## src/rtl/miss_tracker.sv

```systemverilog
// Miss/hit classifier for presented targets: opens a difficulty-timed window,
// counts hits (score) and misses, and raises game_over. Optional: FALSE_HIT_PENALTY_EN.
module miss_tracker #(
    parameter int unsigned WIN_EASY = 100000000,
    parameter int unsigned WIN_MED  = 50000000,
    parameter int unsigned WIN_HARD = 25000000,
    parameter int unsigned MAX_MISS = 3
) (
    input  logic       clk,
    input  logic       rst_n,
    input  logic       start,
    input  logic [1:0] difficulty,
    input  logic       target_valid,
    input  logic       hit,
    output logic [1:0] miss,
    output logic [7:0] score,
    output logic       busy,
    output logic       hit_pulse,
    output logic       miss_pulse,
    output logic       game_over
);

    typedef enum logic [1:0] {STOP, IDLE, ARMED, OVER} state_t;

    localparam logic [1:0] MAX_MISS_C = 2'(MAX_MISS);

    state_t      state, state_n;
    logic [31:0] timer, timer_n;
    logic [31:0] win_len;
    logic [1:0]  miss_n;
    logic [7:0]  score_n;
    logic        hit_pulse_n, miss_pulse_n, game_over_n;
    logic        count_miss;

    // Difficulty only matters at acceptance: loading the timer is the latch.
    always_comb begin
        case (difficulty)
            2'b00:   win_len = WIN_EASY;
            2'b01:   win_len = WIN_MED;
            default: win_len = WIN_HARD;
        endcase
    end

    always_comb begin
        state_n      = state;
        timer_n      = timer;
        miss_n       = miss;
        score_n      = score;
        hit_pulse_n  = 1'b0;
        miss_pulse_n = 1'b0;
        game_over_n  = game_over;
        count_miss   = 1'b0;

        if (start) begin
            state_n     = IDLE;
            miss_n      = 2'd0;
            score_n     = 8'd0;
            game_over_n = 1'b0;
        end else begin
            case (state)
                IDLE: begin
`ifdef FALSE_HIT_PENALTY_EN
                    if (hit) begin
                        count_miss = 1'b1;
                    end else if (target_valid) begin
                        timer_n = win_len - 32'd1;
                        state_n = ARMED;
                    end
`else
                    if (target_valid) begin
                        timer_n = win_len - 32'd1;
                        state_n = ARMED;
                    end
`endif
                end
                ARMED: begin
                    // A hit on the last window cycle beats the timeout.
                    if (hit) begin
                        hit_pulse_n = 1'b1;
                        state_n     = IDLE;
                        if (score != 8'hFF) score_n = score + 8'd1;
                    end else if (timer == 32'd0) begin
                        count_miss = 1'b1;
                        state_n    = IDLE;
                    end else begin
                        timer_n = timer - 32'd1;
                    end
                end
                default: ;
            endcase

            if (count_miss) begin
                miss_pulse_n = 1'b1;
                miss_n       = miss + 2'd1;
                if (miss + 2'd1 == MAX_MISS_C) begin
                    game_over_n = 1'b1;
                    state_n     = OVER;
                end
            end
        end
    end

    always_ff @(posedge clk or negedge rst_n) begin
        if (!rst_n) begin
            state      <= STOP;
            timer      <= 32'd0;
            miss       <= 2'd0;
            score      <= 8'd0;
            hit_pulse  <= 1'b0;
            miss_pulse <= 1'b0;
            game_over  <= 1'b0;
        end else begin
            state      <= state_n;
            timer      <= timer_n;
            miss       <= miss_n;
            score      <= score_n;
            hit_pulse  <= hit_pulse_n;
            miss_pulse <= miss_pulse_n;
            game_over  <= game_over_n;
        end
    end

    assign busy = (state == ARMED);

endmodule

```

## config.mk

```make
export PLATFORM = asap7
export DESIGN_NAME = miss_tracker
export DESIGN_NICKNAME = d
export VERILOG_FILES = /design/src/rtl/miss_tracker.sv
export SDC_FILE = /design/constraint.sdc
export NUM_CORES = 1
export LEC_CHECK = 0
export BUFFER_PORTS_ARGS = -buffer_cell BUFx4_ASAP7_75t_R
export CAP_MARGIN = 20
export CORE_UTILIZATION = 45
export CORNER = BC
export DETAILED_ROUTE_END_ITERATION = 6
export PLACE_DENSITY_LB_ADDON = 0.1
export SLEW_MARGIN = 15
export SYNTH_ARGS = -nofsm -noshare
export SYNTH_HDL_FRONTEND = slang
export SYNTH_SLANG_ARGS = --single-unit
export TNS_END_PERCENT = 1
```

## constraint.sdc

```tcl
# times in ps, capacitances in fF
create_clock -name clk -period 280 [get_ports clk]
set_input_delay 14 -clock clk [delete_from_list [all_inputs] [get_ports clk]]
set_output_delay 14 -clock clk [all_outputs]
set_load 1 [all_outputs]
```

== Word-level counts from Yosys, hierarchy flattened ==
Index checks and enable logic that the tools add are counted.

* Add/subtract/negate cells: 4
* Eq/ne operators: 8
* Multiplexer cells: 30
* Bitwise logic cells: 1
* Reductions and logical operators: 11

{| class="wikitable"
|+ Operators by type and width
! operator !! count
|-
| $mux 32 || 3
|-
| $pmux 32 s2 || 1
|-
| $sub 32x1->32 const B || 2
|-
| $pmux 27 s2 || 1
|-
| $logic_not 32->1 || 1
|-
| $mux 8 || 4
|-
| $mux 2 || 8
|-
| $mux 1 || 12
|-
| $reduce_bool 2->1 || 6
|-
| $add 8x1->8 const B || 1
|-
| $ne 8x8->1 const B || 1
|-
| $ne 2x2->1 const B || 3
|-
| $reduce_and 5->1 || 1
|-
| $eq 2x1->1 const B || 2
|-
| $eq 2x2->1 const B || 2
|-
| $pmux 2 s2 || 1
|-
| $reduce_and 3->1 || 1
|-
| $add 2x1->2 const B || 1
|-
| $logic_not 2->1 || 1
|-
| $reduce_and 2->1 || 1
|-
| $not 1->1 || 1
|}

* Register bits: 47
* Output and inout bits: 14

== Logic depth before layout (Yosys ltp) ==
Gate-level depths: netlist of the first run.

* Word-level depth: 7
* Mapped depth: 9
* Mapped depth without buffers: 7

== Least setup slack after synthesis of the first run ==
OpenSTA, ideal clock, no wires.

* Path type: reg2reg
* From: reg timer[2]
* To: reg timer[19]
* Arrival time: 204.7 ps
* Data required time: 265.4 ps
* Path slack: 60.6 ps
* Cell stages (with the launch flop): 7
* Buffers on the path: 0
* Cell sequence: DFFASRHQNx1 -> AND5x2 -> AND4x2 -> AND4x2 -> AND3x4 -> XNOR2x1 -> OA21x2

* Longest elaborated chain between the ends: 4

{| class="wikitable"
|+ Ends and longest elaborated chain
! item !! RTL line !! RTL
|-
| start, declared || 28 || <nowiki>logic [31:0] timer, timer_n;</nowiki>
|-
| start signal, assigned || 114 || <nowiki>timer <= timer_n;</nowiki>
|-
| $sub 32x1->32 || 86 || <nowiki>timer_n = timer - 32'd1;</nowiki>
|-
| $mux 32 || 82 || <nowiki>end else if (timer == 32'd0) begin</nowiki>
|-
| $mux 32 || 78 || <nowiki>if (hit) begin</nowiki>
|-
| $pmux 32 s2 || 60 || <nowiki>case (state)</nowiki>
|}

Several ways; a longest one is shown, not always the timed one. The select of a mux whose other input is x is not followed.
A chain may end at the register's enable or synchronous reset.

== Final worst setup path of the first run ==
* From: reg timer[1]
* To: reg timer[7]

The elaborated chain is that of the path after synthesis.

==> impl_metrics.json, run 1 <==
{
  "cp-start-kind": "flop",
  "io_buffers": 20,
  "routed_wirelength_um": 856,
  "status": "completed",
  "m3WireLength_um": 427,
  "slew_viol_final": 0,
  "crit_type": "reg2reg",
  "layout_common_cells": "47 x DFFASRHQNx1, 47 x TIEHIx1, 39 x INVx1",
  "drive_gt1_frac": 0.273,
  "die_w_um": 11.8,
  "yosysWarnings": 1,
  "min_path_type": "in2reg",
  "register_area_um2": 17.8,
  "numCtsBuffers": 5,
  "die-area_um2": 140,
  "syn_area_per_cell_um2": 0.142,
  "hold_viol_final": 0,
  "grt_pass1_vias": 2886,
  "rows": 36,
  "p_leak_nw": 25.5,
  "tightest_slew_ps": 157,
  "async_reset_ff_frac": 1.00,
  "min_period_ps": 250,
  "rsz0062_at_grt": "no",
  "endpoint_kind": "flop",
  "top_layer": "M5",
  "cts_tree": "done",
  "peakVddDrop_v": 0.00381,
  "gr-total-overflow": 0,
  "powerDensity_nw_per_um2": 11200,
  "arrival_ps": 278,
  "area_growth_pct": 16.1,
  "num_vias": 3149,
  "dr_wl_m4_um": 55,
  "layout.nets": 391,
  "clk_path_buf_depth": 2,
  "dr.pass1.iters": 3,
  "skew_ps": 5.53,
  "maxCapViolCount": 0,
  "root_buffer": "BUFx2",
  "die_h_um": 11.8,
  "wl_per_cell_um": 1.87,
  "multiInputGateArea_um2": 22.6,
  "synth_flop_cell": "DFFASRHQNx1",
  "grt_pass1_wl_um": 1410,
  "htree_levels": 2,
  "drtIter0Drc": 101,
  "wirelength_m2_um": 352,
  "max_slew_margin": 0.509,
  "tns_ps": 0,
  "start_util": 0.458,
  "fillerInstances": 536,
  "design.portCount": 21,
  "cts_resized": 0,
  "setup_viol": 0,
  "ant_nets": 0,
  "cp_max_fo": 15,
  "ys_seq_elements": 47,
  "grt_max_degree": 48,
  "clkLatencyLatePin_ps": 43,
  "insertedDiodeCount": 0,
  "synth_area_um2": 43.5,
  "dp_hpwl_um": 620,
  "ys_types": 39,
  "critPathRequiredTime_ps": 308,
  "period_share": 0.892,
  "gp_congestion": 0.581,
  "holdWs_ps": 6.86,
  "fmax_mhz": 4000,
  "track_usage": 0.0791,
  "core-area_um2": 95.0,
  "clkSinkCount": 47,
  "drc": 0,
  "clkTransAtPathRegs_ps": 35,
  "syn-instance-count": 306,
  "viasPerCell": 6.89,
  "synth_seq_area_share": 0.410
}
## cell type report
type,count,area share
multi-input cells,206,0.448
flip-flops and latches,47,0.353
repair buffers,37,0.0699
well taps,72,0.0416
tie cells,47,0.0407
inverters,40,0.0349
clock buffers,6,0.00866
clock inverters,2,0.00375
## Yosys cell counts (all sizes together), types with 2 or more instances
cell       number  area [um2]
INV            40        1.76
AOI22           4       0.583
NAND2          11        1.02
AO22            2       0.292
OR3            14        1.22
OA21           15        1.53
OR2             5       0.437
AND5            8        1.63
AND4           25        2.60
NOR2            4       0.350
OAI22           2       0.292
BUF            12        1.25
DFFASRHQN      47        17.8
OR4             3       0.306
AND2           18        1.57
AO21           22        1.92
AND3           26        2.52
AOI21          14        1.63
OAI21          16        1.87
NOR3            2       0.321
XNOR2           8        1.31
## registers in the layout (all words and copies together) (netlist names)
| name | flops |
|---|---|
| timer | 32 |
| state | 2 |
| game_over | 1 |
| hit_pulse | 1 |
| miss_pulse | 1 |
| score | 8 |
| miss | 2 |
## worst max-delay path, cell delays in order (launching register included)
cell         delay, ps
DFFASRHQNx1         59
AND5x2              37
AND3x1              28
AO31x2              22
AO21x1              48
OR3x1               18
AO32x1              17
## worst paths after layout
path,end,slack (ps),depth (start not counted),startpoint
hold reg to reg,game_over,40,1,game_over
hold / removal,timer[16],7,4,difficulty[1]
max in group asynchronous,miss[0],223,3,rst_n
setup / recovery,timer[7],30,6,timer[1]
min in group asynchronous,timer[17],22,3,rst_n
setup reg to reg,timer[7],30,6,timer[1]
## metrics by stage
| stage | instances | util | power [mW] | cell area, um2 | setup WS, ps |
|---|---|---|---|---|---|
| global placement | 445 | 0.522 | 0.444 | 49.6 | 39.3 |
| finish | 457 | 0.531 | 0.565 | 50.5 | 30.2 |
| detailed placement | 445 | 0.522 | 0.446 | 49.6 | 38.2 |
| global route | 457 | 0.531 | 0.587 | 50.5 | 21.7 |
| floorplan | 352 | - | 0.411 | 45.5 | 60.6 |
| CTS | 457 | 0.531 | 0.568 | 50.5 | 31.5 |
## kinds of logic (layout without fill, tap and decap cells)
logic type	count (synthesis)	after routing	share of synthesized area
simple gates	117	117	0.279
compound gates	80	80	0.206
buf+inv	52	85	0.0694
flops	47	47	0.410
xor+xnor	9	9	0.0342
other cells	1	47	0.00101
## power by group
| group | leakage [nW] | switching (mW) | internal [mW] |
|---|---|---|---|
| Combinational | 19.8 | 0.105 | 0.0803 |
| Sequential | 5.29 | 0.0302 | 0.227 |
| Clock | 0.408 | 0.0878 | 0.0349 |
## what timing repair did
item,in CTS,in global routing
setup buffers,0,0
endpoints found under the hold margin,54,0
hold buffers,4,0
## metal layers
layer  global-route usage  vias up
M7                      0        -
M3                  0.157      154
M4                 0.0166       21
M2                  0.194     1788
M6                      0        0
M5                 0.0190        0
M1                      -     1186
(Power assumes the default switching activity.)
==> run 2: changes to the inputs <==
--- a/config.mk
+++ b/config.mk
@@ -5,6 +5,7 @@
 export SDC_FILE = /design/constraint.sdc
 export NUM_CORES = 1
 export LEC_CHECK = 0
+export ABC_AREA = 1
 export BUFFER_PORTS_ARGS = -buffer_cell BUFx4_ASAP7_75t_R
 export CAP_MARGIN = 20
 export CORE_UTILIZATION = 45
==> impl_metrics.json, run 2 <==
{
  "wirelength_m2_um": 453,
  "slew_viol_final": 0,
  "start_util": 0.465,
  "numCtsBuffers": 5,
  "dr_wl_m4_um": 54,
  "fin_total_pwr_mw": 0.751,
  "p_leak_nw": 32.6,
  "clkTransAtPathRegs_ps": 20,
  "die_w_um": 12.8,
  "min_path_type": "in2reg",
  "root_buffer": "BUFx4",
  "drtIter0Drc": 112,
  "fin_ws_ps": 14.2,
  "grt_pass1_vias": 3355,
  "maxCapViolCount": 0,
  "r2r_start": "state[0]",
  "yosys.cell_count.top_type": "NAND2x1",
  "largest_reg_flops": 32,
  "skew_ps": 4.07,
  "biggestRegsByFlops": "timer: 32 flops, score: 8 flops",
  "dp.cells": 550,
  "endpoint": "timer[20]",
  "ys_seq_elements": 47,
  "reg2reg_depth": 10,
  "wl_per_cell_um": 1.90,
  "max_slew_margin": 0.762,
  "rsz0062_at_grt": "no",
  "clk_path_buf_depth": 2,
  "synth_top_area_cell": "DFFASRHQNx1",
  "hold_viol_final": 0,
  "gp_congestion": 0.577,
  "rrSetupSlack_ps": 14,
  "syn-instance-count": 404,
  "io_buffers": 20,
  "layout_commonest_cell": "NAND2x1",
  "endpoint_kind": "flop",
  "r2r-end": "timer[20]",
  "yosysWarnings": 1,
  "netlist_top_cells_count": "51 x NAND2x1, 47 x DFFASRHQNx1, 46 x INVx1",
  "synth_area_um2": 52.9,
  "htree_levels": 2,
  "routed_wirelength_um": 1080,
  "powerDensity_nw_per_um2": 12400,
  "grt_pass1_wl_um": 1730,
  "fillerInstances": 648,
  "async_reset_ff_frac": 1.00,
  "die_h_um": 12.8,
  "synth_top_cell_area_share": 0.337,
  "dp_hpwl_um": 826,
  "min_period_ps": 266,
  "ant_nets": 0,
  "final_cells": 566,
  "drive_gt1_frac": 0.256,
  "syn_area_per_cell_um2": 0.131,
  "gr-total-overflow": 0,
  "tns_ps": 0,
  "fmax_mhz": 3760,
  "status": "completed",
  "cp-start-kind": "flop",
  "synth.area.top_cells": "DFFASRHQNx1 34%, NAND2x1 8.4%, NOR2x1 7.3%, OAI21x1 5.7%, AO21x1 4.3%",
  "crit_type": "reg2reg",
  "peakVddDrop_v": 0.00641,
  "insertedDiodeCount": 0,
  "critPathRequiredTime_ps": 311,
  "die-area_um2": 165,
  "core-area_um2": 114,
  "viasPerCell": 6.37,
  "clkLatencyLatePin_ps": 45,
  "area_growth_pct": 15.0,
  "cp_max_fo": 8,
  "period_share": 0.949,
  "num_vias": 3607,
  "clkSinkCount": 47,
  "layout.nets": 494,
  "dr.pass1.iters": 3,
  "arrival_ps": 297,
  "m3WireLength_um": 553,
  "design.portCount": 21,
  "track_usage": 0.0824,
  "setup_viol": 0,
  "synth_flop_cell": "DFFASRHQNx1",
  "layout_common_cells": "51 x NAND2x1, 47 x DFFASRHQNx1, 47 x TIEHIx1",
  "cts_tree": "done",
  "top_layer": "M5",
  "ys_types": 39,
  "grt_max_degree": 27,
  "tightest_slew_ps": 76.3,
  "cp-startpoint": "state[0]",
  "top_register": "timer",
  "synth_seq_area_share": 0.337,
  "drc": 0,
  "dp_slack_ps": 19.5,
  "rows": 39
}
-- run 2: repair_timing --
action	4_1_cts	5_1_grt
setup buffers	0	0
endpoints found under the hold margin	56	5
setup endpoints to repair	0	0
resized for setup	0	0
hold buffers	7	1
-- run 2: area by class of cell --
type | count | area [um2] | area share
repair buffers | 44 | 4.20 | 0.0691
tie cells | 47 | 2.06 | 0.0338
multi-input cells | 290 | 31.0 | 0.511
well taps | 78 | 2.27 | 0.0374
clock inverters | 1 | 0.0875 | 0.00144
clock buffers | 7 | 0.816 | 0.0134
inverters | 52 | 2.48 | 0.0408
flip-flops and latches | 47 | 17.8 | 0.293
-- run 2: per-layer routing --
layer | global-route usage | vias up
M1 | - | 1412
M2 | 0.195 | 2049
M3 | 0.175 | 132
M4 | 0.0143 | 14
M5 | 0.0145 | 0
M6 | 0 | 0
M7 | 0 | -
-- run 2: how the worst min path moves through the flow --
stage           endpoint  slack, ps  start  cells after the start
3_5_place_dp    timer[3]         32  rst_n                      1
4_1_cts         timer[7]        0.7  rst_n                      3
2_1_floorplan  game_over         -3  rst_n                      0
3_3_place_gp    timer[0]         34  rst_n                      1
6_report        state[0]          4  start                      3
5_1_grt         state[0]          4  start                      3
-- run 2: logic make-up after synthesis --
group / Yosys count / share of synthesized area
xor+xnor: 16 / 0.0499
other cells: 1 / 0.000828
compound gates: 82 / 0.167
simple gates: 192 / 0.370
buf+inv: 66 / 0.0748
flops: 47 / 0.337
-- run 2: report_power, final --
| part | switching (mW) | internal (mW) | leakage [nW] | total (mW) |
|---|---|---|---|---|
| logic | 0.163 | 0.119 | 26.6 | 0.282 |
| registers | 0.0551 | 0.254 | 5.22 | 0.309 |
| clock network | 0.0852 | 0.0739 | 0.718 | 0.159 |
| total | 0.303 | 0.447 | 32.6 | 0.751 |
-- run 2: stage by stage --
| step | hold WS, ps | util | cell area (um2) |
|---|---|---|---|
| floorplan | -2.90 | - | 54.9 |
| global placement | 33.6 | 0.521 | 59.3 |
| detailed placement | 32.0 | 0.521 | 59.3 |
| CTS | 0.736 | 0.534 | 60.7 |
| global route | 3.85 | 0.534 | 60.8 |
| finish | 4.19 | 0.534 | 60.8 |
-- run 2: critical path, cell delays in order, from the launching register on --
cell and delay, ps:
DFFASRHQNx1 65, INVx3 17, NOR2x2 20, NOR2x2 18, NOR2x1 14, NAND2x2 29
NOR2x2 20, NAND2x2 17, NOR2x1 11, XOR2x2 25, AO21x1 13
==> run 3: changes to the inputs <==
--- a/config.mk
+++ b/config.mk
@@ -8,7 +8,7 @@
 export ABC_AREA = 1
 export BUFFER_PORTS_ARGS = -buffer_cell BUFx4_ASAP7_75t_R
 export CAP_MARGIN = 20
-export CORE_UTILIZATION = 45
+export CORE_UTILIZATION = 35
 export CORNER = BC
 export DETAILED_ROUTE_END_ITERATION = 6
 export PLACE_DENSITY_LB_ADDON = 0.1
==> impl_metrics.json, run 3 (synthesized netlist as in run 2, its figures left out) <==
{
  "cts_setup_buffers": 0,
  "period_share": 0.957,
  "htree_levels": 2,
  "rsz0062_at_grt": "no",
  "ant_nets": 0,
  "crit_type": "reg2reg",
  "viasPerCell": 6.27,
  "endpoint_kind": "flop",
  "max_slew_margin": 0.476,
  "final_util": 0.407,
  "p_leak_nw": 32.1,
  "cts_resized": 0,
  "skew_ps": 2.96,
  "intPower_mw": 0.431,
  "io_buffers": 20,
  "rows": 45,
  "gp_congestion": 0.555,
  "min_path_type": "in2reg",
  "cp-startpoint": "state[1]",
  "drive_gt1_frac": 0.250,
  "cp-start-kind": "flop",
  "slew_viol_final": 0,
  "r2r_start": "state[1]",
  "arrival_ps": 301,
  "fmax_mhz": 3730,
  "top_register": "timer",
  "peakVddDrop_v": 0.00284,
  "area_growth_pct": 14.8,
  "die_h_um": 14.3,
  "tns_ps": 0,
  "drc": 0,
  "layout.nets": 490,
  "critPathRequiredTime_ps": 313,
  "wl_per_cell_um": 1.98,
  "hold_viol_final": 0,
  "die-area_um2": 204,
  "grt_max_degree": 47,
  "clkLatencyLatePin_ps": 46,
  "clkSinkCount": 47,
  "maxCapViolCount": 0,
  "clockPowerShare": 0.216,
  "grt_pass1_vias": 3313,
  "start_util": 0.355,
  "cp_max_fo": 13,
  "clk_path_buf_depth": 2,
  "cts_tree": "done",
  "status": "completed",
  "dp_hpwl_um": 851,
  "biggestRegsByFlops": "timer: 32 flops, score: 8 flops",
  "root_buffer": "BUFx4",
  "switchingPower_mw": 0.311,
  "clkTransAtPathRegs_ps": 22,
  "core-area_um2": 149,
  "min_period_ps": 268,
  "gr-total-overflow": 0,
  "die_w_um": 14.3,
  "tightest_slew_ps": 168,
  "dr.pass1.iters": 3,
  "num_vias": 3599,
  "largest_reg_flops": 32,
  "track_usage": 0.0695,
  "finalInstanceArea_um2": 60.7,
  "swShare": 0.419,
  "p_seq_frac": 0.426,
  "grt_pass1_wl_um": 1780,
  "layout_common_cells": "51 x NAND2x1, 47 x DFFASRHQNx1, 47 x TIEHIx1",
  "fin_total_pwr_mw": 0.741,
  "numCtsBuffers": 5,
  "layout_commonest_cell": "NAND2x1",
  "insertedDiodeCount": 0,
  "postPlaceCellArea_um2": 59.1,
  "routed_wirelength_um": 1140,
  "pwr-share-comb": 0.358,
  "drtIter0Drc": 69,
  "design.portCount": 21,
  "holdBufCountCts": 9,
  "setup_viol": 0,
  "min_from": "start",
  "powerDensity_nw_per_um2": 12200
}
## run 3: path summary, 6_finish.rpt
path | depth (start not counted) | end | slack, ps
max | 9 | timer[20] | 12
min | 3 | state[0] | 3
max reg2reg | 9 | timer[20] | 12
min reg2reg | 1 | score[3] | 40
max in group asynchronous | 5 | timer[11] | 197
min in group asynchronous | 5 | timer[17] | 11
## run 3: layout make-up
cell class / instances / area, um2
fillers: 790 / 88.3
multi-input cells: 290 / 31.0
flip-flops and latches: 47 / 17.8
repair buffers: 40 / 3.78
well taps: 90 / 2.62
inverters: 52 / 2.48
tie cells: 47 / 2.06
clock buffers: 6 / 0.685
clock inverters: 2 / 0.190
## run 3: layer usage
metal  share of wire  GRT usage  wire length [um]  vias up
M4             0.042     0.0157                48       10
M2              0.43      0.161               487     2083
M1                 -          -                 -     1406
M7                 0          0                 0        -
M3              0.52      0.145               585      100
M5             0.011     0.0134                13        0
M6                 0          0                 0        0
## run 3: power by group through the flow
stage / combinational, mW / sequential [mW] / clock (mW)
after floorplan: 0.224 / 0.314 / 0
after global placement: 0.263 / 0.323 / 0
after detailed placement: 0.263 / 0.322 / 0
after CTS: 0.267 / 0.316 / 0.163
after global routing: 0.278 / 0.320 / 0.172
final: 0.266 / 0.316 / 0.160
## run 3: critical path, cell delays in order, from the launching register on
cell	delay (ps)
DFFASRHQNx1	66
INVx5	13
NAND2x2	25
BUFx3	30
OAI21x1	16
NOR2x1	23
NAND3x1	24
NOR2x1	16
XOR2x2	25
AO21x1	13
## run 3: metrics by stage
stage | instances | hold slack, ps | setup WS (ps)
floorplan | 450 | -2.90 | 43.4
global placement | 557 | 33.4 | 18.5
detailed placement | 557 | 32.7 | 15.4
CTS | 574 | 1.51 | 12.7
global route | 574 | 0.917 | 2.33
finish | 574 | 3.32 | 12.1
